### src/rtl/multiple_keypress_decoder.sv
// ---------------------------------------------------------------------------
// multiple_keypress_decoder
//
// Receive-side decoder for the keypress link. Each byte that arrives with a
// one-cycle valid strobe is mapped back onto the four key lines (a/s/d/w).
// The map includes the four two-key diagonals. A decoded pattern is held for
// HOLD_CYCLES cycles after the last valid code. While the sender keeps
// repeating a code, the local key therefore stays continuously pressed.
//
// Ports
//   i_clk          system clock, rising edge
//   i_rst          synchronous active-high reset
//   i_data         received code (bits above 7 must be zero)
//   i_valid        one-cycle strobe qualifying i_data
//   o_key_a/s/d/w  decoded key lines
//   o_key_pressed  registered OR of the key lines
//   o_code_error   one-cycle pulse for an undefined code
//   o_err_count    saturating count of undefined codes
// ---------------------------------------------------------------------------
module multiple_keypress_decoder #(
  parameter int DATA_WIDTH  = 8,
  parameter int HOLD_CYCLES = 1000,
  parameter int TIMER_WIDTH = 16
) (
  input  logic                  i_clk,
  input  logic                  i_rst,
  input  logic [DATA_WIDTH-1:0] i_data,
  input  logic                  i_valid,
  output logic                  o_key_a,
  output logic                  o_key_s,
  output logic                  o_key_d,
  output logic                  o_key_w,
  output logic                  o_key_pressed,
  output logic                  o_code_error,
  output logic [7:0]            o_err_count
);

  typedef enum logic {IDLE, HOLD} state_e;

  localparam logic [TIMER_WIDTH-1:0] RELOAD = TIMER_WIDTH'(HOLD_CYCLES - 1);

  // Result layout: {is_key, is_null, w, d, s, a}
  function automatic logic [5:0] decode(input logic [DATA_WIDTH-1:0] code);
    logic [DATA_WIDTH-1:0] upper;
    logic [5:0]            res;
    upper = code >> 8;
    res   = 6'b00_0000;
    if (upper == '0) begin
      case (code[7:0])
        8'h61:   res = 6'b10_0001; // a
        8'h73:   res = 6'b10_0010; // s
        8'h64:   res = 6'b10_0100; // d
        8'h77:   res = 6'b10_1000; // w
        8'h23:   res = 6'b10_1001; // w+a
        8'h24:   res = 6'b10_1100; // w+d
        8'h25:   res = 6'b10_0011; // s+a
        8'h26:   res = 6'b10_0110; // s+d
        8'h00:   res = 6'b01_0000; // release
        default: res = 6'b00_0000;
      endcase
    end
    return res;
  endfunction

  state_e                 state_q, state_d;
  logic [TIMER_WIDTH-1:0] timer_q, timer_d;
  logic [3:0]             keys_q,  keys_d;   // {w, d, s, a}
  logic                   pressed_q;
  logic                   err_q,   err_d;
  logic [7:0]             cnt_q,   cnt_d;

  logic [5:0]             dec;
  logic                   is_key;
  logic                   is_null;
  logic [3:0]             pattern;

  always_comb begin
    dec     = decode(i_data);
    is_key  = dec[5];
    is_null = dec[4];
    pattern = dec[3:0];

    state_d = state_q;
    timer_d = timer_q;
    keys_d  = keys_q;
    err_d   = 1'b0;
    cnt_d   = cnt_q;

    // Hold-window countdown. Undefined codes fall through to it, so they
    // neither stall the timer nor prevent the release.
    if (state_q == HOLD) begin
      if (timer_q != '0) begin
        timer_d = timer_q - TIMER_WIDTH'(1);
      end else begin
        keys_d  = 4'b0000;
        state_d = IDLE;
      end
    end

    // A valid code overrides the countdown. This includes the edge where the
    // timer expires, so a repeated code leaves no release gap.
    if (i_valid) begin
      if (is_key) begin
        keys_d  = pattern;
        timer_d = RELOAD;
        state_d = HOLD;
      end else if (is_null) begin
        keys_d  = 4'b0000;
        timer_d = '0;
        state_d = IDLE;
      end else begin
        err_d = 1'b1;
        if (cnt_q != 8'hFF) cnt_d = cnt_q + 8'd1;
      end
    end
  end

  always_ff @(posedge i_clk) begin
    if (i_rst) begin
      state_q   <= IDLE;
      timer_q   <= '0;
      keys_q    <= 4'b0000;
      pressed_q <= 1'b0;
      err_q     <= 1'b0;
      cnt_q     <= 8'h00;
    end else begin
      state_q   <= state_d;
      timer_q   <= timer_d;
      keys_q    <= keys_d;
      pressed_q <= |keys_d;   // registered from keys_d to stay aligned with keys_q
      err_q     <= err_d;
      cnt_q     <= cnt_d;
    end
  end

  assign o_key_a       = keys_q[0];
  assign o_key_s       = keys_q[1];
  assign o_key_d       = keys_q[2];
  assign o_key_w       = keys_q[3];
  assign o_key_pressed = pressed_q;
  assign o_code_error  = err_q;
  assign o_err_count   = cnt_q;

endmodule

### config.mk
export PLATFORM = ihp-sg13g2
export DESIGN_NAME = multiple_keypress_decoder
export DESIGN_NICKNAME = d
export VERILOG_FILES = /design/src/rtl/multiple_keypress_decoder.sv
export SDC_FILE = /design/constraint.sdc
export NUM_CORES = 1
export LEC_CHECK = 0
export BUFFER_PORTS_ARGS = -buffer_cell sg13g2_buf_4
export CAP_MARGIN = 25
export CORE_MARGIN = 18
export CORE_UTILIZATION = 45
export DETAILED_ROUTE_END_ITERATION = 16
export PLACE_DENSITY = 0.64
export SYNTH_ARGS = -nofsm -noshare
export SYNTH_HDL_FRONTEND = slang
export SYNTH_SLANG_ARGS = --single-unit
### constraint.sdc
create_clock -name i_clk -period 1.4 [get_ports i_clk]
set_input_delay 0.28 -clock i_clk [delete_from_list [all_inputs] [get_ports i_clk]]
set_output_delay 0.28 -clock i_clk [all_outputs]
set_load 0.05 [all_outputs]
; ---- After elaboration in Yosys (flattened, before gate mapping)
; Cells that the tools add are included.
[word_totals]
ff_bits = 31
in_bits = 11
wordCells = 42
[op_classes]
addsub = 2
eq_ne = 9
mux = 17
bitwise = 3
n_reduce_logical = 5
[ops]
columns = operator, count
row1 = 2-to-1 mux 16 bit, 5
row2 = case mux 6 bit (9 select lines), 1
row3 = "equality test 8 x 6 -> 1 bit, second input constant", 4
row4 = "equality test 8 x 7 -> 1 bit, second input constant", 4
row5 = 2-to-1 mux 4 bit, 5
row6 = nonzero test 16 bit, 1
row7 = "subtractor 16 x 1 -> 16 bit, second input constant", 1
row8 = "adder 8 x 1 -> 8 bit, second input constant", 1
row9 = logical NOT 8 bit, 1
row10 = "inequality test 8 bit, second input constant", 1
row11 = 2-to-1 mux 1 bit, 6
row12 = AND reduction 4 bit, 1
row13 = OR reduction 4 bit, 1
row14 = inverter 1 bit, 3
row15 = OR reduction 3 bit, 1

; ---- Depth between registers and ports, before layout
; Gate-level depths: netlist of run 1.
[depth]
word_depth = 7
ltp_mapped = 8

; ---- Least setup slack after synthesis of run 1
; Ideal clock, no wire load.
[synth_timing]
path_kind = reg-to-reg
from = register cnt_q[2] (netlist: o_err_count[2])
to = register cnt_q[5] (netlist: o_err_count[5])
setup_ps = 118
arrival_ps = 1097
required_ps = 1282
slack_ps = 184
path_stages_with_launch = 6
n_path_buf = 0
synth_period_minus_slack_ps = 1216
cell_sequence = dfrbpq_1 and4_1 nand4_1 nand4_1 a21oi_1 mux2_1
[synth_via]
elab_chain_cells = 2
[synth_lines]
columns = item, line
row1 = "start, declared", 70  ; logic [7:0] cnt_q, cnt_d;
row2 = "start signal, assigned", 132  ; cnt_q <= cnt_d;
row3 = "parallel branches: the longest is 2 deep, another holds adder 8 x 1 -> 8 bit", n/a
; Several ways; the timed one is not identified.
; A chain may end at the register's enable or synchronous reset.

; ---- Final worst setup path of run 1
[layout_timing]
from = register timer_q[11]
to = register timer_q[5]
[layout_via]
elab_chain_cells = 6
[layout_lines]
columns = item, line
row1 = "start, declared", 66  ; logic [TIMER_WIDTH-1:0] timer_q, timer_d;
row2 = "start signal, assigned", 128  ; timer_q <= timer_d;
row3 = nonzero test 16 bit *, 92  ; if (timer_q != '0) begin
row4 = 2-to-1 mux 16 bit *, 92
row5 = 2-to-1 mux 16 bit *, 91  ; if (state_q == HOLD) begin
row6 = 2-to-1 mux 16 bit, 107  ; end else if (is_null) begin
row7 = 2-to-1 mux 16 bit, 103  ; if (is_key) begin
row8 = 2-to-1 mux 16 bit *, 102  ; if (i_valid) begin
; Every way passes the cells marked *; elsewhere a longest branch is shown, timed or not.

==> results of run 1 <==
-- per-layer routing --
metal / GRT usage (%) / vias to the layer above / routed length [um]
Metal5: 0 / - / 0
Metal2: 13.6 / 676 / 3220
Metal4: 0 / 0 / 48
Metal1: - / 899 / -
Metal3: 8.51 / 24 / 2380
-- stage by stage --
stage / area, um^2 / hold WS [ns] / cells
detailed placement: 3980 / 0.273 / 281
global route: 4130 / 0.215 / 291
floorplan: 3650 / 0.255 / 250
finish: 4130 / 0.227 / 291
global placement: 3980 / 0.269 / 281
CTS: 4120 / 0.220 / 291
-- registers in the layout, indices dropped and copies added (netlist names) --
register and cells:
timer_q 16, state_q 1, o_key_pressed 1, o_err_count 8, keys_q 4, o_code_error 1
-- power by group through the flow --
stage                     clock, mW  combinational [mW]  sequential (mW)
after floorplan                   0              0.0986             1.25
after global placement            0               0.154             1.24
after detailed placement          0               0.155             1.24
after CTS                     0.457               0.155             1.23
after global routing          0.494               0.174             1.23
final                         0.444               0.157             1.23
-- cell type report --
type                            count  area, um^2
Tie cell                           31         225
Timing Repair Buffer               44         503
Inverter                           14        76.2
Multi-Input combinational cell    161        1670
Clock buffer                        9         131
Sequential cell                    31        1520
Clock inverter                      1        5.44
Fill cell                         423        3100
-- logic make-up (layout without fill, tap and decap cells) --
| family | after synthesis | after routing | share of synthesized area [%] |
|---|---|---|---|
| AOI/OAI and AO/OA | 42 | 42 | 11.7 |
| xor gates and xnor gates | 14 | 14 | 5.92 |
| buffers and inverters | 27 | 68 | 7.19 |
| DFF | 31 | 31 | 44.3 |
| muxes | 7 | 7 | 3.70 |
| other | 1 | 31 | 0.212 |
| and+or+nand+nor | 98 | 98 | 27.0 |
-- worst max-delay path, delay by kind of cell (launching register included) --
family,cells,cell delay [ns]
simple gates,2,0.46
buf+inv,1,0.15
compound gates,3,0.26
flops,1,0.22
-- how the worst min path moves through the flow --
stage	start	to	slack (ns)	cells after the start
after global placement	timer_q[15]	timer_q[15]	0.27	2
final	i_valid	o_code_error	0.23	2
after floorplan	timer_q[15]	timer_q[15]	0.25	2
after detailed placement	timer_q[15]	timer_q[15]	0.27	2
after CTS	i_valid	o_code_error	0.22	2
after global routing	i_valid	o_code_error	0.21	2
-- cells in the final DEF, fill, tap and decap left out, types with 12 or more instances in the layout --
cell type,instances
sg13g2_o21ai_1,15
sg13g2_inv_1,15
sg13g2_a21oi_1,22
sg13g2_nor2_1,21
sg13g2_xnor2_1,12
sg13g2_buf_1,18
sg13g2_tiehi,31
sg13g2_nand2_1,15
sg13g2_dfrbpq_1,31
sg13g2_buf_4,34
-- timing repair --
| action | CTS | global route |
|---|---|---|
| endpoints found under the setup margin | 0 | 8 |
| endpoints found under the hold margin | 0 | 0 |
| gates resized for setup | 0 | 1 |
==> run_results.csv, run 1 <==
group,metric,value,unit
power,worst_ir_drop_vdd,3.09,mV
timing,maxClockFrequency,0.823,GHz
clock_network,cts-root-buf,"sg13g2_buf_4",
timing,fanout_violations,0,
final_layout,num-nets-final,303,
die,rows,22,
clock_network,tritoncts.num_buffers,9,
placed_design,gp_congestion,0.501,
grt,first_pass_grt_wire_length,9370,um
power,combPwrFrac,8.6,%
placed_design,dp_worst_slack,0.131,ns
synthesis,yosys-top-cells-area,"sg13g2_dfrbpq_1 44%, sg13g2_a21oi_1 5.8%, sg13g2_xnor2_1 5.1%",
power,power_density,443,nW/um^2
timing,final_period_minus_worst_setup_slack,1.21,ns
setup_path,crit_path_start,"timer_q[11]",
setup_path,crit_chain,"or4_1 > nor4_2 > a22oi_1 > buf_2 > o21ai_1 > a21oi_1",
setup_path,setup.worst_path.class,"flop to flop",
die,core_area,7220,um^2
synthesis,area_of_the_mapped_netlist,3430,um^2
power,net-switching-power,0.307,mW
detailed_routing,overall_routed_net_length,5650,um
setup_path,cp_max_fo,8,
die,die-area,15200,um^2
setup_path,critical_path_endpoint_category,"flop",
die,num_io_pins,25,
detailed_routing,antenna_left,0,
power,power_frac_seq,67.2,%
setup_path,worstPathArrival,1.31,ns
setup_path,worstReg2RegStart,"timer_q[11]",
detailed_routing,drt_drc_violations_left,0,
clock_network,cts_tree,"built",
placed_design,place.port_buffers,24,
grt,antenna_found_initial,0,
outcome,status,"complete, no violations",
final_layout,proportion_of_layout_cells_with_a_drive_suffix_above_1,13.7,%
timing,clock-skew-final,0.00553,ns
timing,timing.max_slew.rel_slack,88.5,%
final_layout,final_util,57.1,%
die,start_util,47.5,%
timing,postLayoutSetupSlackWorst,0.185,ns
power,power.total,1.83,mW
grt,grt_start_max_net_pins,9,
synthesis,synthDominantCellAreaShare,44.3,%
synthesis,post_synth_inst_count,220,
grt,track_usage,5.37,%
clock_network,clk-insertion-delay-late,0.22,ns
timing,timing_worst_slew_pin_value,0.289,ns
timing,setup_violations,0,
synthesis,synth.cells.most_frequent,"31 x sg13g2_dfrbpq_1, 22 x sg13g2_a21oi_1, 21 x sg13g2_nor2_1, 15 x sg13g2_nand2_1, 15 x sg13g2_o21ai_1",
clock_network,cts_buffer_depth,2,
clock_network,clock_sinks,31,
grt,sum_of_overflow_across_all_layers_after_global_routing,0,
clock_network,clk_transition_reported_paths,0.04,ns
setup_path,depth_of_the_most_critical_reg_to_reg_path,6,
job,maxCapViolations,0,
synthesis,synthesis_warning_total,1,
power,cellLeakagePower,209,nW
die,tap-cell-count,0,
final_layout,area_delta_synth_final,20.3,%
die,fp.dieW,123,um
detailed_routing,routed_wire_length_per_instance,19.4,um
timing,share_of_the_clock_period_used_by_the_worst_path_after_layout,86.8,%
worst_hold_path,min-delay-path-class,"primary input to flop",
synthesis,synth-seq-area-share,44.3,%
power,netSwitchingFraction,16.8,%
timing,setup_total_negative_slack,0,ns
timing,drv_slew,0,
setup_path,startpoint_type,"flop",
clock_network,hold_buf_count_cts,0,
detailed_routing,detailedRoute.firstIterationViolations,91,
synthesis,yosys_cell_types,30,
clock_network,cts_setup_buffers,0,
synthesis,synth_most_common_cell,"sg13g2_dfrbpq_1",
timing,timing_hold_violations_final,0,
die,die_height,123,um
grt,grt_pass1_vias,1658,
power,internal,1.52,mW
setup_path,crit_path_max_incr_delay,0.26,ns
synthesis,synthesis.area_per_instance,15.6,um^2
power,power_frac_clock,24.3,%
setup_path,regToRegEndpoint,"timer_q[5]",
setup_path,cp_data_required_time,1.50,ns
timing,setup_repair_after_global_routing_missed_its_margin,"false",
synthesis,synth-main-ff-cell,"sg13g2_dfrbpq_1",
setup_path,rrSetupSlack,0.19,ns
setup_path,endpoint,"timer_q[5]",
setup_path,cpMaxStageDelayCell,"sg13g2_or4_1",
detailed_routing,route.detailed.vias_per_inst,5.49,
detailed_routing,route.vias.total,1599,
clock_network,cts_max_level,3,
synthesis,yosys_register_bits,31,
detailed_routing,first_pass_iters,4,
synthesis,synth.largest_area_cell,"sg13g2_dfrbpq_1",
final_layout,diodes,0,
placed_design,detailedPlacementHpwl,4360,um
Note: power is estimated with default switching activity, not from simulation.
==> inputs of run 2 (changes only) <==
Settings changed: RECOVER_POWER from default to 25.
==> run_results.csv, run 2 (same netlist as run 1, synthesis figures left out) <==
group,metric,value,unit
grt,first_pass_grt_wire_length,9370,um
setup_path,cp_data_required_time,1.50,ns
final_layout,final_util,56.0,%
detailed_routing,drt_drc_violations_left,0,
timing,timing_worst_slew_pin_value,0.292,ns
die,start_util,47.5,%
timing,fanout_violations,0,
clock_network,clk_transition_reported_paths,0.04,ns
final_layout,num-nets-final,303,
clock_network,tritoncts.num_buffers,9,
clock_network,cts-root-buf,"sg13g2_buf_4",
timing,maxClockFrequency,0.824,GHz
setup_path,cp_top_family,"simple AND/OR/NAND/NOR gates",
timing,timing_hold_violations_final,0,
detailed_routing,overall_routed_net_length,5630,um
setup_path,worstReg2RegStart,"timer_q[11]",
die,num_io_pins,25,
placed_design,place.port_buffers,24,
die,die-area,15200,um^2
die,tap-cell-count,0,
final_layout,proportion_of_layout_cells_with_a_drive_suffix_above_1,9.97,%
timing,setup_violations,0,
setup_path,setup.worst_path.class,"flop to flop",
setup_path,crit_path_start,"timer_q[11]",
die,die_height,123,um
clock_network,clk-insertion-delay-late,0.22,ns
setup_path,critical_path_endpoint_category,"flop",
timing,setup_repair_after_global_routing_missed_its_margin,"false",
placed_design,dp_worst_slack,0.131,ns
clock_network,cts_tree,"built",
final_layout,diodes,0,
setup_path,cp_max_fo,8,
final_layout,area_delta_synth_final,18.0,%
grt,grt_start_max_net_pins,9,
grt,track_usage,5.37,%
power,cellLeakagePower,212,nW
die,rows,22,
clock_network,clock_sinks,31,
final_layout,filler_cell_count,428,
grt,antenna_found_initial,0,
setup_path,cpMaxStageDelayCell,"sg13g2_or4_1",
detailed_routing,route.detailed.vias_per_inst,5.53,
setup_path,crit_chain,"or4_1 > nor4_2 > a22oi_1 > buf_2 > o21ai_1 > a21oi_1",
detailed_routing,first_pass_iters,4,
grt,sum_of_overflow_across_all_layers_after_global_routing,0,
timing,share_of_the_clock_period_used_by_the_worst_path_after_layout,86.7,%
clock_network,cts_setup_buffers,0,
worst_hold_path,hold_path_startpoint,"i_valid",
grt,grt_pass1_vias,1658,
power,power_density,450,nW/um^2
detailed_routing,detailedRoute.firstIterationViolations,90,
final_layout,final_cell_mix,"31 x sg13g2_dfrbpq_1, 31 x sg13g2_tiehi, 29 x sg13g2_buf_1",
final_layout,top_register,"timer_q",
clock_network,cts_repair_resize_count,0,
clock_network,hold_buf_count_cts,0,
detailed_routing,antenna_left,0,
placed_design,gp_congestion,0.501,
timing,hold_slack,0.228,ns
final_layout,largest_register_ff_count,16,
worst_hold_path,min-delay-path-class,"primary input to flop",
detailed_routing,route.vias.total,1608,
placed_design,detailedPlacementHpwl,4360,um
timing,setup_total_negative_slack,0,ns
clock_network,cts_max_level,3,
detailed_routing,routed_wire_length_per_instance,19.3,um
die,fp.dieW,123,um
timing,postLayoutSetupSlackWorst,0.186,ns
timing,drv_slew,0,
die,core_area,7220,um^2
setup_path,crit_path_max_incr_delay,0.26,ns
timing,clock-skew-final,0.00438,ns
setup_path,startpoint_type,"flop",
power,worst_ir_drop_vdd,3.44,mV
setup_path,worstPathArrival,1.31,ns
clock_network,cts_buffer_depth,2,
outcome,status,"complete, no violations",
timing,final_period_minus_worst_setup_slack,1.21,ns
setup_path,wp_buf_inv,1,
job,maxCapViolations,0,
timing,timing.max_slew.rel_slack,88.4,%
-- run 2: report_power, final --
part / switching [mW] / internal [mW] / total, mW
combinational: 0.0906 / 0.0625 / 0.153
clock: 0.205 / 0.236 / 0.441
sequential: 0.00917 / 1.22 / 1.23
total: 0.305 / 1.52 / 1.82
-- run 2: worst reg2reg max path, stage delays in order, from the launching register on --
cell	delay, ns
sg13g2_dfrbpq_1	0.22
sg13g2_or4_1	0.26
sg13g2_nor4_2	0.20
sg13g2_a22oi_1	0.14
sg13g2_buf_2	0.15
sg13g2_o21ai_1	0.06
sg13g2_a21oi_1	0.07
-- run 2: area by class of cell --
| class | count | area (um^2) | area share (%) |
|---|---|---|---|
| multi-input combinational | 161 | 1670 | 41.2 |
| sequential | 31 | 1520 | 37.5 |
| timing repair buffer | 44 | 423 | 10.4 |
| tie | 31 | 225 | 5.56 |
| clock buffer | 9 | 131 | 3.23 |
| inverter | 14 | 76.2 | 1.88 |
| clock inverter | 1 | 5.44 | 0.134 |
-- run 2: through the flow --
step                instance area [um^2]  instances  power, mW
floorplan                           3650        250       1.35
global placement                    3980        281       1.39
detailed placement                  3980        281       1.39
CTS                                 4120        291       1.84
global route                        4050        291       1.89
finish                              4050        291       1.82
-- run 2: path summary, 6_finish.rpt --
kind | end | slack [ns] | cells past startpoint
setup / recovery | timer_q[5] | 0.19 | 6
hold reg to reg | timer_q[15] | 0.30 | 2
setup reg to reg | timer_q[5] | 0.19 | 6
hold / removal | o_code_error | 0.23 | 2
-- run 2: per-layer routing --
metal	routed length [um]	GRT usage [%]
Metal5	0	0
Metal4	47	0
Metal2	3200	13.6
Metal3	2380	8.51
==> inputs of run 3 (changes only) <==
Settings changed: CTS_BUF_LIST from default to sg13g2_buf_8 sg13g2_buf_16, CTS_CLUSTER_DIAMETER from default to 30.
==> run_results.csv, run 3 (same netlist as run 1, synthesis figures left out) <==
group,metric,value,unit
timing,fanout_violations,0,
power,cellLeakagePower,210,nW
power,net-switching-power,0.342,mW
worst_hold_path,hold_depth,2,
setup_path,crit_chain,"or4_1 > nor4_2 > a22oi_1 > buf_2 > o21ai_1 > a21oi_1",
setup_path,cp_max_fo,8,
power,netSwitchingFraction,16.3,%
timing,timing.max_slew.rel_slack,88.4,%
die,num_io_pins,25,
final_layout,proportion_of_layout_cells_with_a_drive_suffix_above_1,9.97,%
power,power_frac_clock,34.1,%
setup_path,wp_buf_inv,1,
placed_design,place.port_buffers,24,
final_layout,area_delta_synth_final,20.4,%
power,power.total,2.10,mW
timing,maxClockFrequency,0.833,GHz
clock_network,cts_max_level,3,
setup_path,cp_top_family,"simple AND/OR/NAND/NOR gates",
grt,first_pass_grt_wire_length,9400,um
detailed_routing,routed_wire_length_per_instance,19.4,um
job,maxCapViolations,0,
clock_network,clk_transition_reported_paths,0.02,ns
clock_network,tritoncts.num_buffers,9,
outcome,status,"complete, no violations",
grt,grt_pass1_vias,1666,
die,die-area,15200,um^2
setup_path,depth_of_the_most_critical_reg_to_reg_path,6,
setup_path,crit_path_start,"timer_q[11]",
power,power_density,508,nW/um^2
clock_network,hold_buf_count_cts,0,
setup_path,cp.depth,6,
timing,hold_slack,0.282,ns
setup_path,startpoint_type,"flop",
detailed_routing,route.vias.total,1605,
setup_path,worstReg2RegStart,"timer_q[11]",
setup_path,crit_path_max_incr_delay,0.26,ns
setup_path,worstPathArrival,1.25,ns
final_layout,top_register,"timer_q",
final_layout,diodes,0,
final_layout,largest_register_ff_count,16,
grt,sum_of_overflow_across_all_layers_after_global_routing,0,
grt,grt_start_max_net_pins,9,
die,tap-cell-count,0,
placed_design,place_inst,281,
die,start_util,47.5,%
setup_path,cp_data_required_time,1.45,ns
placed_design,detailedPlacementHpwl,4360,um
timing,timing_worst_slew_pin_value,0.291,ns
timing,share_of_the_clock_period_used_by_the_worst_path_after_layout,85.8,%
clock_network,cts_setup_buffers,0,
clock_network,cts_tree,"built",
clock_network,clk-insertion-delay-late,0.17,ns
placed_design,placement.cell_area,3980,um^2
timing,clock-skew-final,0.00239,ns
timing,setup_repair_after_global_routing_missed_its_margin,"false",
setup_path,endpoint,"timer_q[5]",
setup_path,regToRegEndpoint,"timer_q[5]",
worst_hold_path,min-delay-path-class,"primary input to flop",
final_layout,final_cell_mix,"31 x sg13g2_dfrbpq_1, 31 x sg13g2_tiehi, 29 x sg13g2_buf_1",
clock_network,cts_repair_resize_count,0,
setup_path,cpMaxStageDelayCell,"sg13g2_or4_1",
power,power_frac_seq,58.6,%
die,die_height,123,um
grt,antenna_found_initial,0,
power,combPwrFrac,7.3,%
power,worst_ir_drop_vdd,5.74,mV
grt,track_usage,5.41,%
die,core_area,7220,um^2
timing,setup_violations,0,
clock_network,clock_sinks,31,
timing,drv_slew,0,
detailed_routing,antenna_left,0,
setup_path,rrSetupSlack,0.20,ns
final_layout,final_cell_area,4130,um^2
setup_path,setup.worst_path.class,"flop to flop",
final_layout,num-nets-final,303,
power,internal,1.76,mW
detailed_routing,drt_drc_violations_left,0,
detailed_routing,first_pass_iters,4,
die,fp.dieW,123,um
placed_design,gp_congestion,0.501,
clock_network,cts-root-buf,"sg13g2_buf_8",
setup_path,critical_path_endpoint_category,"flop",
timing,setup_total_negative_slack,0,ns
timing,timing_hold_violations_final,0,
final_layout,fin_cells,291,
detailed_routing,route.detailed.vias_per_inst,5.52,
die,rows,22,
detailed_routing,detailedRoute.firstIterationViolations,86,
clock_network,cts_buffer_depth,2,
detailed_routing,overall_routed_net_length,5650,um
timing,final_period_minus_worst_setup_slack,1.20,ns
## run 3: cell count changes in the layout (fill, tap and decap cells not counted)
cell / change
sg13g2_buf_8: +9
sg13g2_buf_4: -9
## run 3: area by class of cell
cell class              count  area [um^2]
repair buffers             44          423
clock inverters             1         5.44
fillers                   424         3100
tie cells                  31          225
multi-input cells         161         1670
clock buffers               9          212
inverters                  14         76.2
flip-flops and latches     31         1520
## run 3: power by group through the flow
stage	registers (mW)	clock network [mW]	logic, mW
2_1_floorplan	1.25	0	0.0986
3_3_place_gp	1.24	0	0.154
3_5_place_dp	1.24	0	0.155
4_1_cts	1.23	0.734	0.155
5_1_grt	1.23	0.775	0.171
6_report	1.23	0.715	0.153
## run 3: per-layer routing
metal	global-route usage, %	up-vias	wire, um
Metal1	-	897	-
Metal2	13.4	687	3140
Metal3	8.79	21	2450
Metal4	0	0	59
Metal5	0	-	0
## run 3: worst reg2reg max path: stages, from the launching register on
cell             delay (ns)
sg13g2_dfrbpq_1        0.21
sg13g2_or4_1           0.26
sg13g2_nor4_2          0.19
sg13g2_a22oi_1         0.14
sg13g2_buf_2           0.15
sg13g2_o21ai_1         0.06
sg13g2_a21oi_1         0.07
## run 3: worst min-delay path by stage
stage                      from           end  slack [ns]
floorplan           timer_q[15]   timer_q[15]        0.25
global placement    timer_q[15]   timer_q[15]        0.27
detailed placement  timer_q[15]   timer_q[15]        0.27
CTS                     i_valid  o_code_error        0.28
global route            i_valid  o_code_error        0.27
finish                  i_valid  o_code_error        0.28
## run 3: metrics by stage
step / setup slack [ns] / utilization (%)
after floorplan: 0.184 / -
final: 0.199 / 57.2
after global placement: 0.150 / 55.1
after global routing: 0.0776 / 57.2
after detailed placement: 0.131 / 55.1
after CTS: 0.122 / 58.1
